==> config.mk <==
export PLATFORM = asap7
export DESIGN_NAME = fetch_unit
export DESIGN_NICKNAME = d
export VERILOG_FILES = /design/src/rtl/fetch_unit_pkg.sv /design/src/rtl/fetch_fifo.sv /design/src/rtl/fetch_unit.sv
export SDC_FILE = /design/constraint.sdc
export NUM_CORES = 1
export LEC_CHECK = 0
export BUFFER_PORTS_ARGS = -buffer_cell BUFx2_ASAP7_75t_R
export CORE_ASPECT_RATIO = 0.9
export CORE_MARGIN = 1.5
export CORE_UTILIZATION = 58
export CORNER = BC
export CTS_CLUSTER_DIAMETER = 5
export CTS_CLUSTER_SIZE = 14
export DETAILED_ROUTE_END_ITERATION = 16
export PLACE_DENSITY = 0.86
export SYNTH_ARGS = -nofsm -noshare
export SYNTH_HDL_FRONTEND = slang
export SYNTH_SLANG_ARGS = --single-unit
==> constraint.sdc <==
# times in ps, capacitances in fF
create_clock -name clk -period 300 [get_ports clk]
set_clock_uncertainty 15 [all_clocks]
set_input_delay 30 -clock clk [delete_from_list [all_inputs] [get_ports clk]]
set_output_delay 30 -clock clk [all_outputs]
set_load 5 [all_outputs]
==> src/rtl/fetch_unit_pkg.sv <==
// rtl/fetch_unit_pkg.sv - shared fetch-stage definitions
// Purpose: fetch FSM state encodings and the default reset PC.
// Ports: none (package).
package fetch_unit_pkg;

    // Two-bit encoding; the spare codes fall back to FS_FETCH.
    typedef enum logic [1:0] {
        FS_FETCH = 2'b00,
        FS_FLUSH = 2'b01
    } fetch_state_t;

    localparam int DEFAULT_RESET_PC = 0;

endpackage

==> src/rtl/fetch_fifo.sv <==
// rtl/fetch_fifo.sv - synchronous instruction buffer for the fetch unit
// Purpose: small register FIFO holding {pc, instruction} words.
// Ports: clk, rst (sync, active-high); push/din write; pop advances head;
//        clear empties the buffer (wins over push); dout is the head word;
//        count is the occupancy; empty flags count == 0.
module fetch_fifo #(
    parameter int W     = 16,
    parameter int DEPTH = 2
) (
    input  logic                         clk,
    input  logic                         rst,
    input  logic                         push,
    input  logic                         pop,
    input  logic                         clear,
    input  logic [W-1:0]                 din,
    output logic [W-1:0]                 dout,
    output logic [$clog2(DEPTH+1)-1:0]   count,
    output logic                         empty
);
    localparam int PW = $clog2(DEPTH);
    localparam int CW = $clog2(DEPTH+1);

    logic [W-1:0]  mem [DEPTH];
    logic [PW-1:0] rd_ptr;
    logic [PW-1:0] wr_ptr;
    logic          do_push;
    logic          do_pop;

    assign empty   = (count == '0);
    assign dout    = mem[rd_ptr];
    assign do_pop  = pop && !empty;
    assign do_push = push;

    // DEPTH is a power of two, so the pointers wrap modulo DEPTH naturally.
    always_ff @(posedge clk) begin
        if (rst || clear) begin
            rd_ptr <= '0;
            wr_ptr <= '0;
            count  <= '0;
        end else begin
            if (do_push) begin
                mem[wr_ptr] <= din;
                wr_ptr      <= wr_ptr + PW'(1);
            end
            if (do_pop) begin
                rd_ptr <= rd_ptr + PW'(1);
            end
            count <= count + CW'(do_push) - CW'(do_pop);
        end
    end

endmodule

==> src/rtl/fetch_unit.sv <==
// rtl/fetch_unit.sv - instruction fetch front-end with redirect flush
// Purpose: keeps the PC, issues in-order imem requests under a credit limit,
//          buffers returned words and hands them to decode; redirects flush.
// Ports: clk, rst (sync, active-high); imem_req_* request channel;
//        imem_resp_* in-order response channel; redirect_valid/redirect_pc
//        from execute; inst_valid/inst_ready/inst/inst_pc toward decode.
module fetch_unit
    import fetch_unit_pkg::*;
#(
    parameter int              IW       = 8,
    parameter int              AW       = 8,
    parameter int              DEPTH    = 2,
    parameter logic [AW-1:0]   RESET_PC = AW'(DEFAULT_RESET_PC)
) (
    input  logic          clk,
    input  logic          rst,
    output logic          imem_req_valid,
    input  logic          imem_req_ready,
    output logic [AW-1:0] imem_req_addr,
    input  logic          imem_resp_valid,
    input  logic [IW-1:0] imem_resp_data,
    input  logic          redirect_valid,
    input  logic [AW-1:0] redirect_pc,
    output logic          inst_valid,
    input  logic          inst_ready,
    output logic [IW-1:0] inst,
    output logic [AW-1:0] inst_pc
);
    localparam int CW = $clog2(DEPTH+1);

    fetch_state_t   state, state_next;
    logic [AW-1:0]  pc, pc_next;
    logic [AW-1:0]  resp_pc, resp_pc_next;
    logic [AW-1:0]  target, target_next;
    logic [CW-1:0]  outstanding, outstanding_next;
    logic [CW-1:0]  fifo_count;
    logic [CW:0]    in_use;
    logic           req_fire;
    logic           resp_take;
    logic           fifo_push;
    logic           fifo_pop;
    logic           fifo_empty;
    logic [AW+IW-1:0] fifo_dout;

    // Credit: in-flight requests plus buffered words never exceed DEPTH,
    // so every response has a FIFO slot waiting for it.
    assign in_use         = {1'b0, outstanding} + {1'b0, fifo_count};
    assign imem_req_valid = !rst && (state == FS_FETCH) && !redirect_valid
                            && (in_use < (CW+1)'(DEPTH));
    assign imem_req_addr  = rst ? RESET_PC : pc;
    assign req_fire       = imem_req_valid && imem_req_ready;

    // Responses with nothing outstanding are stray and dropped.
    assign resp_take = imem_resp_valid && (outstanding != '0);
    assign fifo_push = resp_take && (state == FS_FETCH) && !redirect_valid;

    assign inst_valid = !rst && !fifo_empty;
    assign fifo_pop   = inst_valid && inst_ready;
    assign inst       = inst_valid ? fifo_dout[IW-1:0]     : '0;
    assign inst_pc    = inst_valid ? fifo_dout[AW+IW-1:IW] : '0;

    fetch_fifo #(
        .W     (AW + IW),
        .DEPTH (DEPTH)
    ) u_fifo (
        .clk   (clk),
        .rst   (rst),
        .push  (fifo_push),
        .pop   (fifo_pop),
        .clear (redirect_valid),
        .din   ({resp_pc, imem_resp_data}),
        .dout  (fifo_dout),
        .count (fifo_count),
        .empty (fifo_empty)
    );

    always_comb begin
        state_next       = state;
        pc_next          = pc;
        resp_pc_next     = resp_pc;
        target_next      = target;
        // Responses retire a credit in every state, even when discarded.
        outstanding_next = outstanding + CW'(req_fire) - CW'(resp_take);

        if (redirect_valid) begin
            target_next = redirect_pc;
            if (outstanding_next == '0) begin
                state_next   = FS_FETCH;
                pc_next      = redirect_pc;
                resp_pc_next = redirect_pc;
            end else begin
                state_next = FS_FLUSH;
            end
        end else begin
            case (state)
                FS_FETCH: begin
                    if (req_fire)  pc_next      = pc + AW'(1);
                    if (resp_take) resp_pc_next = resp_pc + AW'(1);
                end
                FS_FLUSH: begin
                    if (outstanding_next == '0) begin
                        state_next   = FS_FETCH;
                        pc_next      = target;
                        resp_pc_next = target;
                    end
                end
                default: state_next = FS_FETCH;
            endcase
        end
    end

    always_ff @(posedge clk) begin
        if (rst) begin
            state       <= FS_FETCH;
            pc          <= RESET_PC;
            resp_pc     <= RESET_PC;
            target      <= RESET_PC;
            outstanding <= '0;
        end else begin
            state       <= state_next;
            pc          <= pc_next;
            resp_pc     <= resp_pc_next;
            target      <= target_next;
            outstanding <= outstanding_next;
        end
    end

endmodule

==> impl_results.md, run 1 <==
* Rel. slew slack at 0.661
* CTS Buffer Depth at 2
* Worst-margin pin slew at 108 ps
* Site row count at 31
* Mean Syn Cell Area at 0.127 um2
* Reg area at 18.7 um2
* Hold Crit Class: in2reg
* Yosys cell types at 34
* First-pass GRT wire length at 1480 um
* RSZ-0062 raised after global routing: false
* Die Y at 11.7 um
* Routed len/inst at roughly 1.7 um
* Worst Path Class, Setup: reg2out
* Congestion Overflow GR at 0
* Fill cell count at 432
* Global Route Usage Sum at 0.0736
* Clock buffer count from CTS at 9
* Final Cycle Share at 0.819
* Final HPWL DP at about 630 um
* XOR/XNOR Fraction of Synth Area at 0.0130
* Setup TNS at 0 ps
* Routed via count at 3,679
* Worst path required time at 255 ps
* Share of layout cells above drive strength 1 at 0.409
* Setup violators final at 0
* Die width at around 13 um
* Pwr/cell area at approximately 14,000 mW/mm2
* CP max FO at 18
* Clock sink count at 64
* Vias per cell at 7.09
* Pin count of the biggest net entering global routing at 34
* Final hold violations at 0
* Max VDD drop at 5670 uV
* Clock root cell: BUFx2
* Post-synthesis simple-gate area fraction at 0.275
* Status: complete, no violations
* Fmax at roughly 4100 MHz
* Sequential area share after synthesis at 0.379
* Largest family of logic cells by synthesized area: simple AND/OR/NAND/NOR gates
* Core Region at 80.9 um2
* Arrival time worst endpoint at around 200 ps
* Pre-antenna DRT Iters at 4
* # H-tree levels at 3
* Routed Antenna Nets at 0
* Async SR Flop Fraction at 0
* Worst-path clk slew at 25 ps
* Finished Core Util at 0.699
* Synthesized Nets at 409
* Top_reg_cell synth: DFFHQNx1
* Number of global-route vias before repair at 3,360
* Min Clock Period, post-route at 246 ps
* Initial Util at 0.609
* Routability cong. at 0.530
* Number of max-cap violations at 0
* Nature of the critical path endpoint: output pin
* Compound-Gate Fraction of Synth Area at 0.256
* Multi-input logic area at approximately 27 um2
* Post-CTS setup buffer count at 0
* Static Leak at around 36 nW
* Post-Syn Instances at 387
* Startpoint types: flip-flop
* Port bufs at 47
* Ports at 48
* Area of the die at roughly 150 um2
* Seq cells post-synth at 64
* TritonCTS clock tree: done
* Tot Pwr at 818 uW
* Starting DRT DRC Count at 128
* Worst-Skew Late Latency at 46 ps
* Synth Warn # at 1
* Ant. Diodes at 0
* Nets at 474
* Final Slew Violations at 0
* # DRC at 0
* Layout area overhead at 14.8%
* Total wire length at around 910 um
* Post-synthesis adder-cell area fraction at 0
* Mapped Area at 49.3 um2
## Yosys cell counts (9+ instances only)
cell type  count  area share
BUFx2         17       0.025
AOI21x1       11       0.026
DFFHQNx1      64        0.38
OA21x2        28       0.058
NOR2x1        35       0.062
OR3x1         13       0.023
INVx1         29       0.026
AND2x2        24       0.043
NAND2x1       45       0.080
AO32x1         9       0.021
OA211x2       19       0.045
AO21x1        34       0.060
## report_power, final
| part | internal (mW) | leakage [nW] | total [mW] | switching [mW] |
|---|---|---|---|---|
| registers | 0.374 | 10.1 | 0.407 | 0.0334 |
| logic | 0.0765 | 24.0 | 0.141 | 0.0645 |
| clock network | 0.146 | 1.57 | 0.270 | 0.124 |
## final timing paths
path	startpoint	end	slack, ps	cells past startpoint
max	u_fifo.count[1]	inst[1]	54	3
min reg2reg	u_fifo.mem[0][14]	u_fifo.mem[0][14]	23	1
max reg2reg	u_fifo.count[0]	resp_pc[3]	70	5
min	redirect_valid	u_fifo.count[1]	1	3
## critical path, stage by stage (launching register included)
cell      delay, ps
DFFHQNx1         54
AOI21x1          36
OA211x2          42
BUFx2            20
## flip-flops by register name, indices dropped and copies added, names as in the netlist, named ones only
name	flops
u_fifo.mem	32
pc	8
resp_pc	8
target	8
outstanding	2
u_fifo.count	2
state	1
u_fifo.rd_ptr	1
u_fifo.wr_ptr	1
## layer usage
layer | up-vias | GRT usage | wire [um]
M1 | 1455 | - | -
M2 | 1920 | 0.161 | 325
M3 | 263 | 0.150 | 438
M4 | 41 | 0.0202 | 103
M5 | 0 | 0.0257 | 38
M6 | 0 | 0 | 0
M7 | - | 0 | 0
## cell usage in the layout (no fill, tap or decap), types with 2 or more instances in the layout
master	n
BUFx2	86
DFFHQNx1	64
XNOR2x2	4
AO32x2	4
OR2x2	4
OA21x2	28
AND2x2	24
NAND2x1	45
OAI21x1	6
INVx1	29
OR5x1	3
AOI21x1	11
INVx3	2
AO21x1	34
AND3x1	7
AO32x1	9
OR4x1	6
NOR2x1	35
BUFx12	2
OR3x1	13
NOR3x2	2
BUFx3	5
OA211x2	19
AOI221x1	2
## layout make-up
| type | count | share of cell area |
|---|---|---|
| timing repair buffer | 81 | 0.106 |
| clock buffer | 14 | 0.0309 |
| clock inverter | 2 | 0.00309 |
| tap | 62 | 0.0320 |
| sequential | 64 | 0.330 |
| inverter | 31 | 0.0247 |
| multi-input combinational | 265 | 0.474 |
## repair_timing
action,4_1_cts,5_1_grt
hold buffers,29,0
hold endpoints to repair,28,0
endpoints found under the setup margin,0,0
gates resized for setup,0,0
## cell families after synthesis
kind of cell              count (synthesis)
buffers and inverters                    58
DFF                                      64
and+or+nand+nor                         144
xor gates and xnor gates                  4
AOI/OAI and AO/OA                       117
## stage by stage
| step | setup WS (ps) | cells | instance area (um2) | hold slack [ps] |
|---|---|---|---|---|
| 6_report | 54.2 | 519 | 56.6 | 1.38 |
| 5_1_grt | 42.9 | 519 | 56.6 | 1.67 |
| 4_1_cts | 52.8 | 519 | 56.6 | 1.03 |
| 3_5_place_dp | 70.3 | 474 | 52.5 | 22.6 |
| 3_3_place_gp | 72.5 | 474 | 52.5 | 22.3 |
| 2_1_floorplan | 78.7 | 387 | 49.3 | 18.6 |
Power figures use the tool's default switching activity.
==> inputs of run 2 (changes only) <==
--- a/config.mk
+++ b/config.mk
@@ -5,15 +5,16 @@
 export SDC_FILE = /design/constraint.sdc
 export NUM_CORES = 1
 export LEC_CHECK = 0
+export ABC_AREA = 1
 export BUFFER_PORTS_ARGS = -buffer_cell BUFx2_ASAP7_75t_R
 export CORE_ASPECT_RATIO = 0.9
 export CORE_MARGIN = 1.5
-export CORE_UTILIZATION = 58
+export CORE_UTILIZATION = 53
 export CORNER = BC
 export CTS_CLUSTER_DIAMETER = 5
 export CTS_CLUSTER_SIZE = 14
 export DETAILED_ROUTE_END_ITERATION = 16
-export PLACE_DENSITY = 0.86
+export PLACE_DENSITY = 0.83
 export SYNTH_ARGS = -nofsm -noshare
 export SYNTH_HDL_FRONTEND = slang
 export SYNTH_SLANG_ARGS = --single-unit
==> constraint.sdc (replaced) <==
# times in ps, capacitances in fF
create_clock -name clk -period 210 [get_ports clk]
set_clock_uncertainty 15 [all_clocks]
set_input_delay 21 -clock clk [delete_from_list [all_inputs] [get_ports clk]]
set_output_delay 21 -clock clk [all_outputs]
set_load 5 [all_outputs]
==> run 2 against run 1 <==
Effect of this change:
- the flow now finishes with violations (setup timing)
- synthesized cell count rose by 14%
- global-route usage rose by 0.36 points
- clock power rose by 110%
- via count rose by 7.4%
- synthesized area rose by 5.1%
- non-clock buffer count rose by 57
- die area rose by 11%
- setup slack got worse by 64 ps
- sequential power rose by 30%
- sequential cell count did not move
- count of clock-buffer cells in the layout rose by 1
==> impl_results.md, run 2 <==
* Status: complete, but fails checks (was complete, no violations)
* Failing checks: setup timing
* Async SR Flop Fraction at 0 (unchanged)
* # DRC at 0 (unchanged)
* Synth top area cells: DFFHQNx1 (36%), NOR2x1 (11%), AO21x1 (10%) (was DFFHQNx1 (38%), NAND2x1 (8.0%), NOR2x1 (6.2%))
* Mean Syn Cell Area at 0.118 um2 (was 0.127 um2)
* M4 wire length at 92 um (was 103 um)
* Congestion Overflow GR at 0 (unchanged)
* Arrival time worst endpoint at 242 ps (was 201 ps)
* Fmax at 4540 MHz
* Top reg by flops: u_fifo.mem (unchanged)
* Top_reg_cell synth: DFFHQNx1 (unchanged)
* Area of the die at 166 um2 (was 149 um2)
* Hold Crit Class: in2reg (unchanged)
* Area of placed instances at 58.6 um2 (was 52.5 um2)
* Post-route cell area at 68.0 um2 (was 56.6 um2)
* Post-Place Cells at 564 (was 474)
* Max VDD drop at 7590 uV (was 5670 uV)
* Pre-antenna DRT Iters at 2 (was 4)
* Number of global-route vias before repair at 3,851 (was 3,360)
* CP bufs+invs at 2 (was 1)
* Reg2Reg Launch Point: outstanding[1] (was u_fifo.count[0])
* Finished Core Util at 0.714 (was 0.699)
* Fill cell count at 434 (was 432)
* Post-Syn Instances at 440 (was 387)
* Share of layout cells above drive strength 1 at 0.419 (was 0.409)
* Pre-CTS WS at -1.86 ps (was 70.3 ps)
* Ports at 48 (unchanged)
* Worst-Skew Late Latency at 47 ps (was 46 ps)
* CP max FO at 6 (was 18)
* Worst Path Class, Setup: reg2reg (was reg2out)
* Min Clock Period, post-route at 220 ps
* Layout area overhead at 31.2% (was 14.8%)
* Mapped Area at 51.8 um2 (was 49.3 um2)
* Synthesized Nets at 462 (was 409)
* Worst path required time at 232 ps (was 255 ps)
* Cell taking the most area after synthesis: DFFHQNx1 (unchanged)
* Die Y at 12.4 um (was 11.7 um)
* Total wire length at 1070 um (was 905 um)
* Synth Warn # at 1 (unchanged)
* Final HPWL DP at 686 um (was 627 um)
* Final Cycle Share at 1.05
* Vias per cell at 6.17 (was 7.09)
* Worst Slack Setup Final at -10.1 ps (was 54.2 ps)
* Top-count cell post-synth: NOR2x1 (was DFFHQNx1)
* Clock sink count at 64 (unchanged)
* # H-tree levels at 3 (unchanged)
* Startpoint types: flip-flop (unchanged)
* Die width at 13.4 um (was 12.7 um)
* Layout Cells excl Fill at 641 (was 519)
* Clock buffer count from CTS at 9 (unchanged)
* Static Leak at 47.7 nW (was 35.7 nW)
* Most frequent cells after synthesis: NOR2x1 (66), DFFHQNx1 (64), AO21x1 (61) (was DFFHQNx1 (64), NAND2x1 (45), NOR2x1 (35))
* Crit path max-delay family: simple AND/OR/NAND/NOR gates (was compound AO/OA/AOI/OAI gates)
* Setup violators final at 26 (was 0)
* Final hold violations at 0 (unchanged)
* Pin count of the biggest net entering global routing at 33 (was 34)
* Initial Util at 0.544 (was 0.609)
* Final Slew Violations at 0 (unchanged)
* CTS Buffer Depth at 2 (unchanged)
* Core Region at 95.2 um2 (was 80.9 um2)
* Crit path cell chain: INVx2 > AND3x4 > NOR2x2 > XNOR2x1 > OAI21x1 > OAI21x1 > BUFx3 > AND2x2 > NOR2x1 (was AOI21x1 > OA211x2 > BUFx2)
* Sequential area share after synthesis at 0.360 (was 0.379)
* M3 routed WL at 547 um (was 438 um)
* Nets at 590 (was 474)
* CP startpoint: outstanding[1] (was u_fifo.count[1])
* Slowest-stage cell, CP: DFFHQNx2 (was DFFHQNx1)
* Nature of the critical path endpoint: flip-flop (was output pin)
* Worst-path clk slew at 29 ps (was 25 ps)
* Yosys cell types at 27 (was 34)
* Worst hold start: rst (was redirect_valid)
* TritonCTS clock tree: done (unchanged)
* Pwr/cell area at 19,900 mW/mm2 (was 14,500 mW/mm2)
* Tot Pwr at 1.35 mW (was 818 uW)
* Routed via count at 3,952 (was 3,679)
* Most common cell after layout, fill and taps aside: BUFx2 (unchanged)
* Seq cells post-synth at 64 (unchanged)
* Yosys top cell area share at 0.360 (was 0.379)
* Routability cong. at 0.517 (was 0.530)
* Largest stage delay, worst path at 58 ps (was 54 ps)
* Routed Antenna Nets at 0 (unchanged)
* Routed len/inst at 1.67 um (was 1.74 um)
* Clock root cell: BUFx2 (unchanged)
* Rel. slew slack at 0.794 (was 0.661)
* Port bufs at 47 (unchanged)
* Routed M2 length at 404 um (was 325 um)
* Ant. Diodes at 0 (unchanged)
* Starting DRT DRC Count at 54 (was 128)
* Number of max-cap violations at 0 (unchanged)
* Max reg flops at 32 (unchanged)
* First-pass GRT wire length at 1700 um (was 1480 um)
* Worst-margin pin slew at 66.0 ps (was 108 ps)
* Global Route Usage Sum at 0.0772 (was 0.0736)
* Site row count at 34 (was 31)
* Most frequent cell on the critical path: OAI21x1
* RSZ-0062 raised after global routing: true (was false)
* Most frequent cells in the layout: BUFx2 (84), NOR2x1 (63), DFFHQNx1 (62) (was BUFx2 (86), DFFHQNx1 (64), NAND2x1 (45))
run 2: changes by cell type after synthesis, moves of 9 or more:
cell     before  now
INVx1        29   60
OAI21x1       6   16
AO21x1       34   61
NOR2x1       35   66
AO32x1        9    0
OR3x1        13    0
OA211x2      19    0
run 2: cell families (layout without fill, tap and decap cells):
family,Yosys count,after routing,synth area share
AOI/OAI and AO/OA,125,125,0.242
xor gates and xnor gates,4,4,0.0127
buffers and inverters,84,217,0.0876
DFF,64,64,0.360
and+or+nand+nor,163,163,0.297
run 2: repair_timing:
action                                  in CTS  in global routing
endpoints found under the setup margin      29                 33
setup buffers                                8                  1
endpoints found under the hold margin       31                  0
gates cloned                                 3                  3
pin swaps                                    5                 12
hold buffers                                46                  0
resized for setup                           28                 31
run 2: per-layer routing:
metal,GRT usage,share of wire,vias to the layer above
M1,-,-,1646
M2,0.172,0.38,2083
M3,0.160,0.51,196
M4,0.0243,0.086,27
M5,0.0179,0.026,0
M6,0,0,0
M7,0,0,-
run 2: worst reg2reg max path: stages, from the launching register on:
cell	delay, ps
DFFHQNx2	58
INVx2	12
AND3x4	24
NOR2x2	10
XNOR2x1	20
OAI21x1	10
OAI21x1	13
BUFx3	22
AND2x2	18
NOR2x1	8
run 2: power by group:
part / internal (mW) / switching [mW] / leakage (nW)
clock network: 0.378 / 0.190 / 2.76
logic: 0.126 / 0.132 / 35.0
registers: 0.511 / 0.0179 / 9.89
run 2: worst paths after layout:
kind | slack [ps] | cells past startpoint | endpoint
max | -10 | 9 | resp_pc[0]
min | 1 | 4 | resp_pc[5]
max reg2reg | -10 | 9 | resp_pc[0]
min reg2reg | 22 | 1 | target[2]
run 2: area by class of cell:
class | count | area [um2] | area share
multi-input cells | 292 | 29.4 | 0.433
flip-flops and latches | 64 | 18.7 | 0.275
repair buffers | 138 | 12.0 | 0.177
inverters | 63 | 2.89 | 0.0425
clock buffers | 15 | 2.87 | 0.0423
well taps | 68 | 1.98 | 0.0292
clock inverters | 1 | 0.102 | 0.00150
run 2: per-stage QoR:
stage / hold WS, ps / TNS, ps
floorplan: 11.6 / -37.8
global placement: 20.2 / 0
CTS: 0.612 / -84.3
global route: 0.601 / -339
detailed placement: 20.4 / -3.94
finish: 1.34 / -157
